<file path="config.mk">
export PLATFORM = ihp-sg13g2
export DESIGN_NAME = sc_random_scheduler
export DESIGN_NICKNAME = d
export VERILOG_FILES = /design/src/rtl/sc_random_pkg.sv /design/src/rtl/sc_random_lfsr.sv /design/src/rtl/sc_random_scheduler.sv
export SDC_FILE = /design/constraint.sdc
export NUM_CORES = 1
export LEC_CHECK = 0
export BUFFER_PORTS_ARGS = -buffer_cell sg13g2_buf_2
export CAP_MARGIN = 20
export CORE_MARGIN = 24
export CORE_UTILIZATION = 45
export DETAILED_ROUTE_END_ITERATION = 12
export GPL_TIMING_DRIVEN = 1
export PLACE_DENSITY_LB_ADDON = 0.1
export SYNTH_ARGS = -nofsm -noshare
export SYNTH_HDL_FRONTEND = slang
export SYNTH_SLANG_ARGS = --single-unit
</file>
<file path="constraint.sdc">
create_clock -name SC_RandomSCHEDULER_CLOCK_50 -period 1.2 [get_ports SC_RandomSCHEDULER_CLOCK_50]
set_input_delay 0.24 -clock SC_RandomSCHEDULER_CLOCK_50 [delete_from_list [all_inputs] [get_ports SC_RandomSCHEDULER_CLOCK_50]]
set_output_delay 0.24 -clock SC_RandomSCHEDULER_CLOCK_50 [all_outputs]
set_load 0.02 [all_outputs]
</file>
<file path="src/rtl/sc_random_pkg.sv">
// Shared definitions for the random-number scheduler: state encoding,
// LFSR width/default seed, the LFSR step and the round-robin pick.
package sc_random_pkg;

    localparam int LFSR_W = 4;
    localparam logic [LFSR_W-1:0] DEFAULT_SEED = 4'b1001;
    // Arbitration helpers work on a fixed 8-bit request vector (max NREQ).
    localparam int RR_MAX = 8;

    typedef enum logic [1:0] {
        ST_IDLE    = 2'd0,
        ST_STEP    = 2'd1,
        ST_DELIVER = 2'd2
    } state_t;

    typedef struct packed {
        logic       found;
        logic [2:0] idx;
    } rr_pick_t;

    // One LFSR advance: shift left, feed back the parity of the old value.
    function automatic logic [LFSR_W-1:0] lfsr_step(input logic [LFSR_W-1:0] v);
        return {v[LFSR_W-2:0], ^v};
    endfunction

    // First set request searching upward from ptr, wrapping at nreq.
    function automatic rr_pick_t rr_pick(input logic [RR_MAX-1:0] req,
                                         input logic [2:0]        ptr,
                                         input logic [3:0]        nreq);
        rr_pick_t r;
        int       idx;
        r.found = 1'b0;
        r.idx   = 3'd0;
        for (int k = 0; k < RR_MAX; k++) begin
            idx = int'(ptr) + k;
            if (idx >= int'(nreq)) begin
                idx = idx - int'(nreq);
            end
            if ((k < int'(nreq)) && !r.found && req[idx[2:0]]) begin
                r.found = 1'b1;
                r.idx   = idx[2:0];
            end
        end
        return r;
    endfunction

endpackage

</file>
<file path="src/rtl/sc_random_lfsr.sv">
// 4-bit Fibonacci-style LFSR with step enable and seed load.
// A zero seed would lock the register up, so it is replaced by RESET_VAL.
module sc_random_lfsr
    import sc_random_pkg::*;
#(
    parameter logic [LFSR_W-1:0] RESET_VAL = DEFAULT_SEED
) (
    input  logic              i_clk,
    input  logic              i_rst_n,
    input  logic              i_step,
    input  logic              i_load,
    input  logic [LFSR_W-1:0] i_load_val,
    output logic [LFSR_W-1:0] o_lfsr
);

    logic [LFSR_W-1:0] r_lfsr;

    // Load has priority over step; the all-zero seed is guarded.
    always_ff @(posedge i_clk or negedge i_rst_n) begin
        if (!i_rst_n) begin
            r_lfsr <= RESET_VAL;
        end else if (i_load) begin
            r_lfsr <= (i_load_val == '0) ? RESET_VAL : i_load_val;
        end else if (i_step) begin
            r_lfsr <= lfsr_step(r_lfsr);
        end
    end

    assign o_lfsr = r_lfsr;

endmodule

</file>
<file path="src/rtl/sc_random_scheduler.sv">
// Round-robin scheduler sharing one LFSR among NREQ requesters.
// Each grant costs one LFSR step (STEP), then the fresh value is delivered
// together with a one-cycle one-hot grant (DELIVER).
module sc_random_scheduler
    import sc_random_pkg::*;
#(
    parameter int                NREQ     = 4,
    parameter logic [LFSR_W-1:0] RND_SEED = DEFAULT_SEED
) (
    input  logic                SC_RandomSCHEDULER_CLOCK_50,
    input  logic                SC_RandomSCHEDULER_RESET_InLow,
    input  logic [NREQ-1:0]     SC_RandomSCHEDULER_req_InBUS,
    input  logic                SC_RandomSCHEDULER_tick_In,
    input  logic                SC_RandomSCHEDULER_seedLoad_In,
    input  logic [LFSR_W-1:0]   SC_RandomSCHEDULER_seed_InBUS,
    output logic [NREQ-1:0]     SC_RandomSCHEDULER_grant_OutBUS,
    output logic [LFSR_W-1:0]   SC_RandomSCHEDULER_data_OutBUS,
    output logic                SC_RandomSCHEDULER_busy_Out
);

    state_t            r_state;
    logic [2:0]        r_rr_ptr;
    logic [2:0]        r_winner;
    logic [NREQ-1:0]   r_grant;
    logic [LFSR_W-1:0] r_data;
    logic              r_busy;

    logic [LFSR_W-1:0] w_lfsr;
    logic [LFSR_W-1:0] w_lfsr_next;
    logic              w_lfsr_step;
    logic              w_lfsr_load;
    logic              w_any_req;
    logic [NREQ-1:0]   w_win_onehot;
    logic [RR_MAX-1:0] w_req_ext;
    logic [RR_MAX-1:0] w_req_masked;
    logic [2:0]        w_ptr_next;
    rr_pick_t          w_pick_idle;
    rr_pick_t          w_pick_dlv;

    assign w_any_req    = |SC_RandomSCHEDULER_req_InBUS;
    assign w_req_ext    = RR_MAX'(SC_RandomSCHEDULER_req_InBUS);
    assign w_lfsr_next  = lfsr_step(w_lfsr);
    assign w_ptr_next   = (r_winner == 3'(NREQ - 1)) ? 3'd0 : r_winner + 3'd1;

    // One-hot decode of the latched winner.
    always_comb begin
        w_win_onehot = '0;
        for (int i = 0; i < NREQ; i++) begin
            w_win_onehot[i] = (r_winner == 3'(i));
        end
    end

    // The current winner is excluded so it must re-request to be served again.
    assign w_req_masked = w_req_ext & ~RR_MAX'(w_win_onehot);
    assign w_pick_idle  = rr_pick(w_req_ext, r_rr_ptr, 4'(NREQ));
    assign w_pick_dlv   = rr_pick(w_req_masked, w_ptr_next, 4'(NREQ));

    // LFSR control: seed load and stir only while idle; one step per grant.
    assign w_lfsr_load = (r_state == ST_IDLE) && SC_RandomSCHEDULER_seedLoad_In;
    assign w_lfsr_step = (r_state == ST_STEP) ||
                         ((r_state == ST_IDLE) && !SC_RandomSCHEDULER_seedLoad_In &&
                          !w_any_req && SC_RandomSCHEDULER_tick_In);

    sc_random_lfsr #(
        .RESET_VAL (RND_SEED)
    ) u_lfsr (
        .i_clk      (SC_RandomSCHEDULER_CLOCK_50),
        .i_rst_n    (SC_RandomSCHEDULER_RESET_InLow),
        .i_step     (w_lfsr_step),
        .i_load     (w_lfsr_load),
        .i_load_val (SC_RandomSCHEDULER_seed_InBUS),
        .o_lfsr     (w_lfsr)
    );

    // Scheduler FSM with registered grant/data/busy outputs.
    always_ff @(posedge SC_RandomSCHEDULER_CLOCK_50 or negedge SC_RandomSCHEDULER_RESET_InLow) begin
        if (!SC_RandomSCHEDULER_RESET_InLow) begin
            r_state  <= ST_IDLE;
            r_rr_ptr <= 3'd0;
            r_winner <= 3'd0;
            r_grant  <= '0;
            r_data   <= '0;
            r_busy   <= 1'b0;
        end else begin
            case (r_state)
                ST_IDLE: begin
                    r_grant <= '0;
                    if (!SC_RandomSCHEDULER_seedLoad_In && w_pick_idle.found) begin
                        r_winner <= w_pick_idle.idx;
                        r_state  <= ST_STEP;
                        r_busy   <= 1'b1;
                    end else begin
                        r_busy   <= 1'b0;
                    end
                end
                ST_STEP: begin
                    // data must show the value this step produces, hence next.
                    r_data  <= w_lfsr_next;
                    r_grant <= w_win_onehot;
                    r_state <= ST_DELIVER;
                    r_busy  <= 1'b1;
                end
                ST_DELIVER: begin
                    r_grant  <= '0;
                    r_rr_ptr <= w_ptr_next;
                    if (w_pick_dlv.found && !SC_RandomSCHEDULER_seedLoad_In) begin
                        r_winner <= w_pick_dlv.idx;
                        r_state  <= ST_STEP;
                        r_busy   <= 1'b1;
                    end else begin
                        r_state  <= ST_IDLE;
                        r_busy   <= 1'b0;
                    end
                end
                default: begin
                    r_state <= ST_IDLE;
                    r_grant <= '0;
                    r_busy  <= 1'b0;
                end
            endcase
        end
    end

    assign SC_RandomSCHEDULER_grant_OutBUS = r_grant;
    assign SC_RandomSCHEDULER_data_OutBUS  = r_data;
    assign SC_RandomSCHEDULER_busy_Out     = r_busy;

endmodule

</file>
# Word level (Yosys, flattened, before mapping)

Cells that the tools add are included.

Add/sub/neg operators: 15
Multiply operators: 0
Divide/modulo/power cells: 0
$lt $le $gt $ge: 16
Eq/ne operators: 7
Shift operators: 0
Mux-type cells: 46
Bitwise gates (word level): 2
Reductions and logical operators: 29

Operator list:

| cell                  | count |
|---|---|
| $mux W4               | 12 |
| $mux W3               | 11 |
| $lt A3 B4 Y1 const B  | 8 |
| $bmux W1 S3           | 8 |
| $ge A4 B3 Y1 const B  | 6 |
| $sub A3 B3 Y3 const B | 8 |
| $add A3 B2 Y4 const B | 4 |
| $logic_and A1 B1 Y1   | 12 |
| $mux W1               | 11 |
| $add A3 B1 Y4 const B | 2 |
| $and A4 B8 Y8         | 1 |
| $logic_not A1 Y1      | 8 |
| $not A4 Y8            | 1 |
| $eq A3 B2 Y1 const B  | 2 |
| $ge A3 B3 Y1 const B  | 2 |
| $pmux W2 S3           | 1 |
| $pmux W3 S2           | 1 |
| $logic_not A4 Y1      | 1 |
| $reduce_bool A2 Y1    | 2 |
| $reduce_or A4 Y1      | 1 |
| $reduce_xor A4 Y1     | 1 |
| $add A3 B1 Y3 const B | 1 |
| $eq A3 B1 Y1 const B  | 1 |
| $logic_not A3 Y1      | 1 |
| 9 further kinds       | 9 |

Register bits: 21
Latch bits: 0
Bits in writable memories: 0
Bits in read-only memories: 0
Logic and storage cells: 122
Memories kept: 0

# Logic depth before layout (Yosys ltp)

Gate-level depths: netlist of run 1.

Depth in word-level cells: 19
Depth in mapped cells: 8
Gate-level depth less buffers: 6

# Modules after synthesis

Synthesis of run 1 repeated with hierarchy kept, for this count alone.

Cells, all modules: 154
Area, all modules: 2416.6 um^2

By module, submodules not included:

| module              | times used | cells each | area an instance (um^2) |
|---|---|---|---|
| sc_random_scheduler | 1          | 122        | 1941.2 |
| sc_random_lfsr      | 1          | 32         | 475.4 |

# Worst setup path before layout of run 1

Ideal clock, no wire load.

Path kind: reg2reg
Start: reg r_rr_ptr[1]
End: reg r_winner[1]
Library setup time: 0.118 ns
Arrival time: 1.017 ns
Required time: 1.082 ns
Path slack: 0.064 ns
Stages on the path, launching flop included: 7
Cells stage by stage: dfrbpq_1 -> buf_8 -> nand3_1 -> a221oi_1 -> a21o_2 -> a21oi_2 -> mux2_1

Cells in the longest elaborated chain, start to end: 17
Elaborated cells on any way between the ends: 38
Classes of those cells: add/sub: 7; order compare: 4; eq/ne: 1; mux: 18; reduce/logical: 8

RTL lines:

| what                                                                   | RTL line                   | text |
|---|---|---|
| from (decl)                                                            | sc_random_scheduler.sv:22  | `logic [2:0] r_rr_ptr;` |
| from (signal assigned)                                                 | sc_random_scheduler.sv:105 | `r_rr_ptr <= w_ptr_next;` |
| parallel branches: the longest is 13 deep, another holds $add A3 B1 Y4 | n/a                        |  |
| $mux W4 *                                                              | sc_random_pkg.sv:39        | `if ((k < int'(nreq)) && !r.found && req[idx[2:0]]) begin` |
| $logic_and A1 B1 Y1                                                    | sc_random_scheduler.sv:88  | `if (!SC_RandomSCHEDULER_seedLoad_In && w_pick_idle.found) begin` |
| $ne A2 B1 Y1 (no source line)                                          | n/a                        |  |
| $reduce_and A3 Y1 (no source line)                                     | n/a                        |  |
| to (signal assigned)                                                   | sc_random_scheduler.sv:89  | `r_winner <= w_pick_idle.idx;` |
| to (signal assigned)                                                   | sc_random_scheduler.sv:107 | `r_winner <= w_pick_dlv.idx;` |
| to (decl)                                                              | sc_random_scheduler.sv:23  | `logic [2:0] r_winner;` |

Mark *: on every way between the ends. The select of a mux whose other input is x is not followed.
A chain may end at the register's enable or synchronous reset.

# Worst setup path after layout of run 1

Same ends and word-level chain as after synthesis.

==> metrics, run 1 <==
critical-path cell list=buf_1 -> and2_1 -> a22oi_1 -> and2_1 -> a21o_2 -> a21oi_2 -> mux2_1; actual slew at the worst max-slew pin=0.2435 ns; Initial Util=~48%; max-cap violations=0; core area=0.004932 mm^2; top cells by area in the synthesized netlist=dfrbpq_1 (41%), o21ai_1 (7.3%), buf_8 (5.0%); worst skew pair latency=~0.19 ns; post-synthesis simple-gate area fraction=25.88%; hold crit path type=input pin to flip-flop; full die area=approximately 0.015 mm^2; synthesized cell area=0.002377 mm^2; critical path fanouts, max=8; Die W=120.7 um; Setup violations, final=0; Total GRT Usage=4.702%; 1st-iter DRT viols=~160; most frequent cells in the layout=buf_2 (26), buf_1 (26), o21ai_1 (19); placed cells=just under 200; hpwl dp=between 3 and 4 mm; outcome=finished, final reports clean; Req. time, crit path=1.27 ns; slowest stage delay, CP=between 0.2 and 0.25 ns; Crit path top cell by count=and2_1; clock transition at the registers of the reported paths=roughly 0.04 ns; n_diodes=0; Setup crit end kind=flip-flop; Util after Layout=a little under three fifths; sequential area share after synthesis=41.22%; final WL=4.703 mm; period utilisation layout=97.29%; startpoint types=flip-flop; DRC=0; pins over their fanout limit=0; slowest cell on the critical path=dfrbpq_2; RSZ-0062 raised after global routing=true; largest net degree at the start of global routing=9; Max Fclk=856.6 MHz; Hold Fails Final Rpt=0; XOR/XNOR Fraction of Synth Area=3.054%; GP Congestion=0.4694; largest family of logic cells by synthesized area=simple AND/OR/NAND/NOR gates; Reg area=983.4 um^2; PwrDens=between 1000 and 1500 mW/mm^2; n_taps=0; Syn Area/Cell=15.14 um^2; DRT antenna net count=0; Design Area, Final=0.002827 mm^2; skew final=0.007682 ns; mux share of post-synthesis cell area=4.657%; average wire per standard cell=22.50 um; DR pass1 iterations=4; crit path time final=1.167 ns; clock tree from TritonCTS=built; Yosys warnings=1; Pleak=147.2 nW; Unique masters post-synth=27; share of layout cells above drive strength 1=20.57%; Mapped Cells=157; post-synthesis compound-gate area fraction=16.49%; die outline height=120.7 um; Non-Filler Instances=approximately 210; CP Class=flip-flop to flip-flop; buffers added on ports=20; Worst VDD drop=approximately 0.014 V; CP top delay family=compound AO/OA/AOI/OAI gates; routed vias=1,253; num rows=18; Critical Path AT=1.23 ns; total global routing overflow=0; multi-input logic area=about 0.0012 mm^2; top-level port count=21; CTS buffer count=5; Area after DPL=0.002702 mm^2; Max Slew Vio Count=0; Yosys top cell by area=dfrbpq_1; Layout Nets=223; syn_nets=169; clk sinks=20; Tot Pwr=2.939 mW; area grow syn2layout=18.93%; critical path buffer and inverter count=1; Slew HR=90.29%; first-pass GRT wire length=roughly 7.6 mm; Seq cells post-synth=20; CTS root buf=buf_4; Top FF cell, synth=dfrbpq_1; CTS max path bufs=2; Synth top area share=between 40% and 50%; # fillers=between 200 and 300; vias in the first global route=1,265; antenna violations before repair=0; CTS H-tree depth=2; Vias/cell=5.995
## path summary, 6_finish.rpt
| kind | start | end | slack [ns] | cells after the start |
|---|---|---|---|---|
| max | r_rr_ptr[1] | r_winner[1] | 0.03 | 7 |
| min | SC_RandomSCHEDULER_seed_InBUS[3] | u_lfsr.o_lfsr[3] | 0.20 | 2 |
| max reg2reg | r_rr_ptr[1] | r_winner[1] | 0.03 | 7 |
| min reg2reg | SC_RandomSCHEDULER_data_OutBUS[0] | SC_RandomSCHEDULER_data_OutBUS[0] | 0.28 | 2 |
| max in group asynchronous | SC_RandomSCHEDULER_RESET_InLow | r_winner[0] | 0.65 | 2 |
| min in group asynchronous | SC_RandomSCHEDULER_RESET_InLow | r_rr_ptr[2] | 0.31 | 1 |
## final cells by class
type / instances / share of cell area [%]
Inverter: 10 / 2.118
Timing Repair Buffer: 56 / 18.04
Clock buffer: 5 / 2.567
Sequential cell: 20 / 34.79
Multi-Input combinational cell: 118 / 42.49
## stage by stage
step | hold slack (ns) | setup slack (ns) | TNS, ns
2_1_floorplan | 0.2907 | 0.06443 | 0
3_3_place_gp | 0.2716 | -0.03527 | -0.03861
3_5_place_dp | 0.2749 | -0.09171 | -0.2081
5_1_grt | 0.2100 | -0.02859 | -0.05587
4_1_cts | 0.2013 | 0.02798 | 0
6_report | 0.2017 | 0.03257 | 0
## flip-flops by register name, indices dropped and copies added (netlist names)
signal,cells
u_lfsr.o_lfsr,4
r_winner,2
SC_RandomSCHEDULER_busy_Out,1
SC_RandomSCHEDULER_data_OutBUS,4
SC_RandomSCHEDULER_grant_OutBUS,4
r_state,2
r_rr_ptr,3
## worst reg2reg max path, stage by stage (launching register included)
cell      delay [ns]
dfrbpq_2        0.24
buf_1           0.10
and2_1          0.09
a22oi_1         0.09
and2_1          0.11
a21o_2          0.14
a21oi_2         0.10
mux2_1          0.17
## Yosys cell counts (2+ instances only)
master     n
a21o_1     3
a21oi_1    8
a221oi_1   4
a22oi_1    2
and2_1     6
buf_1      4
buf_8      5
dfrbpq_1  20
inv_1      9
mux2_1     4
nand2_1   16
nand2b_1  12
nand3_1    5
nand3b_1   3
nor2_1     8
nor2b_1    4
nor3_1     8
nor4_1     3
o21ai_1   19
or2_1      3
xnor2_1    5
## what timing repair did
| action | in CTS | in global routing |
|---|---|---|
| setup buffers | 0 | 5 |
| pin swaps | 0 | 5 |
| gates cloned | 0 | 0 |
| gates resized for setup | 2 | 4 |
| endpoints found under the setup margin | 1 | 3 |
| hold buffers | 0 | 0 |
## where the power goes
part / internal, mW / total, mW / switching [mW]
Sequential: 1.26 / 1.43 / 0.164
Clock: 0.153 / 0.300 / 0.146
Combinational: 0.584 / 1.21 / 0.627
Total: 2.00 / 2.94 / 0.937
## logic make-up after synthesis
| family | Yosys count |
|---|---|
| compound gates | 38 |
| xor+xnor | 5 |
| buf+inv | 19 |
| flops | 20 |
| mux | 5 |
| simple gates | 70 |
## routing by layer
layer	wire, um	vias up	track usage [%]
Metal5	0	-	0
Metal4	184	0	0
Metal3	2211	46	7.871
Metal2	2308	543	11.33
Metal1	-	664	-
No activity file was read; power rests on OpenSTA's default activity.
==> inputs of run 2 (changes only) <==
--- a/config.mk
+++ b/config.mk
@@ -9,9 +9,11 @@
 export CAP_MARGIN = 20
 export CORE_MARGIN = 24
 export CORE_UTILIZATION = 45
+export CTS_BUF_LIST = sg13g2_buf_8 sg13g2_buf_16
 export DETAILED_ROUTE_END_ITERATION = 12
 export GPL_TIMING_DRIVEN = 1
 export PLACE_DENSITY_LB_ADDON = 0.1
 export SYNTH_ARGS = -nofsm -noshare
 export SYNTH_HDL_FRONTEND = slang
 export SYNTH_SLANG_ARGS = --single-unit
+export TNS_END_PERCENT = 30
==> metrics, run 2 (synthesis results as in run 1) <==
Worst VDD drop=0.01457 V (was 0.01445 V); Post-CTS Hold Buffers=0 (unchanged); Pleak=146.7 nW (was 147.2 nW); Util after Layout=58.28% (was 57.32%); multi-input logic area=0.001201 mm^2 (unchanged); PwrDens=1085 mW/mm^2 (was 1040 mW/mm^2); pins over their fanout limit=0 (unchanged); CTS buffer count=5 (unchanged); Setup violations, final=0 (unchanged); R2R setup slack=0.04 ns (was 0.03 ns); CTS root buf=buf_8 (was buf_4); most common cell after layout, fill and taps aside=buf_2; CTS max path bufs=2 (unchanged); reg-to-reg endpoint=r_winner[1] (unchanged); period utilisation layout=97.07% (was 97.29%); worst skew pair latency=0.14 ns (was 0.19 ns); buffers added on ports=20 (unchanged); Reg2Reg Launch Point=r_rr_ptr[1] (unchanged); critical path fanouts, max=8 (unchanged); CTS H-tree depth=2 (unchanged); placed cells=199 (unchanged); hold crit path type=input pin to flip-flop (unchanged); Crit path top cell by count=and2_1 (unchanged); pre-CTS WS=-0.09171 ns (unchanged); slowest cell on the critical path=dfrbpq_2 (unchanged); core area=0.004932 mm^2 (unchanged); Design Area, Final=0.002874 mm^2 (was 0.002827 mm^2); area grow syn2layout=20.92% (was 18.93%); first-pass GRT wire length=7.624 mm (was 7.639 mm); num rows=18 (unchanged); skew final=0.003487 ns (was 0.007682 ns); Total GRT Usage=4.723% (was 4.702%); Comb power frac=38.7% (was 41.2%); Vias/cell=6.019 (was 5.995); clock transition at the registers of the reported paths=0.03 ns (was 0.04 ns); GP Congestion=0.4694 (unchanged); Initial Util=48.20% (unchanged); end of the worst hold path=u_lfsr.o_lfsr[3] (unchanged); sw power=0.9566 mW (was 0.9371 mW); average wire per standard cell=22.31 um (was 22.50 um); Max Slew Vio Count=0 (unchanged); # fillers=272 (was 279); RSZ-0062 raised after global routing=true (unchanged); internal power=2.162 mW (was 2.002 mW); Hold WS=0.2533 ns (was 0.2017 ns); Slew HR=90.36% (was 90.29%); actual slew at the worst max-slew pin=0.2418 ns (was 0.2435 ns); outcome=finished, final reports clean (unchanged); crit path time final=1.165 ns (was 1.167 ns); vias in the first global route=1,262 (was 1,265); final WL=4.663 mm (was 4.703 mm); Hold Fails Final Rpt=0 (unchanged); max-cap violations=0 (unchanged); share of layout cells above drive strength 1=21.05% (was 20.57%); n_diodes=0 (unchanged); largest net degree at the start of global routing=9 (unchanged); Reg area=983.4 um^2 (unchanged); setup ws final=0.03514 ns (was 0.03257 ns); routed vias=1,258 (was 1,253); Non-Filler Instances=209 (unchanged); full die area=0.01456 mm^2 (unchanged); Die W=120.7 um (unchanged); hpwl dp=3.852 mm (unchanged); 1st-iter DRT viols=123 (was 161); Critical Path AT=1.19 ns (was 1.23 ns); Clk pwr share=15.4% (was 10.2%); Max Fclk=858.5 MHz (was 856.6 MHz); Setup crit end kind=flip-flop (unchanged); Area after DPL=0.002702 mm^2 (unchanged); DRC=0 (unchanged); total global routing overflow=0 (unchanged); clk sinks=20 (unchanged); CP Class=flip-flop to flip-flop (unchanged); DRT antenna net count=0 (unchanged); clock tree from TritonCTS=built (unchanged); top-level port count=21 (unchanged); r2r worst-path depth=7 (unchanged); most frequent cells in the layout=buf_2 (27), buf_1 (25), o21ai_1 (19) (was buf_2 (26), buf_1 (26), o21ai_1 (19)); sequential power share=45.9% (was 48.6%); Tot Pwr=3.119 mW (was 2.939 mW); n_taps=0 (unchanged); critical-path cell list=buf_2 -> and2_1 -> a22oi_1 -> and2_1 -> a21o_2 -> a21oi_2 -> mux2_1 (was buf_1 -> and2_1 -> a22oi_1 -> and2_1 -> a21o_2 -> a21oi_2 -> mux2_1); antenna violations before repair=0 (unchanged); Req. time, crit path=1.22 ns (was 1.27 ns); slowest stage delay, CP=0.24 ns (about the same); hold depth=2 (unchanged); Switching Fraction=30.67% (was 31.88%); Layout Nets=223 (unchanged); setup TNS=0 ns (unchanged); die outline height=120.7 um (unchanged); startpoint types=flip-flop (unchanged); DR pass1 iterations=4 (unchanged); HP Start=SC_RandomSCHEDULER_seed_InBUS[3] (unchanged)
## run 2: changes by cell type in the layout (fill, tap and decap cells not counted)
cell   delta
buf_8     +5
buf_1     -1
buf_4     -5
buf_2     +1
## run 2: worst max-delay path, delay by kind of cell (launching register included)
kind	cells	cell delay, ns
buf+inv	1	0.11
flops	1	0.24
compound gates	3	0.33
simple gates	2	0.19
mux	1	0.17
## run 2: power by group through the flow
| stage | Combinational [mW] | Sequential, mW | Clock [mW] |
|---|---|---|---|
| CTS | 1.17 | 1.43 | 0.487 |
| detailed placement | 1.16 | 1.43 | 0 |
| finish | 1.21 | 1.43 | 0.479 |
| global placement | 1.14 | 1.42 | 0 |
| global route | 1.34 | 1.46 | 0.512 |
| floorplan | 0.851 | 1.43 | 0 |
## run 2: cell type report
class | count | share of cell area [%]
timing repair buffer | 56 | 17.80
multi-input combinational | 118 | 41.79
inverter | 10 | 2.083
sequential | 20 | 34.22
clock buffer | 5 | 4.104
## run 2: how the worst max path moves through the flow
stage	start	end	slack [ns]	cells after the start
after floorplan	r_rr_ptr[1]	r_winner[1]	0.06	6
after global placement	SC_RandomSCHEDULER_req_InBUS[3]	r_winner[0]	-0.04	8
after detailed placement	SC_RandomSCHEDULER_req_InBUS[0]	r_winner[1]	-0.09	8
after CTS	r_rr_ptr[1]	r_winner[0]	0.04	7
after global routing	r_rr_ptr[0]	r_winner[0]	-0.02	7
final	r_rr_ptr[1]	r_winner[1]	0.04	7
## run 2: layer usage
layer	wire length (um)	track usage (%)
Metal5	0	0
Metal4	179	0
Metal3	2211	7.971
Metal2	2272	11.30
## run 2: what timing repair did
item	in CTS	in global routing
pin swaps	0	5
setup buffers	0	5
resized for setup	2	5
endpoints found under the hold margin	0	0
endpoints found under the setup margin	1	3
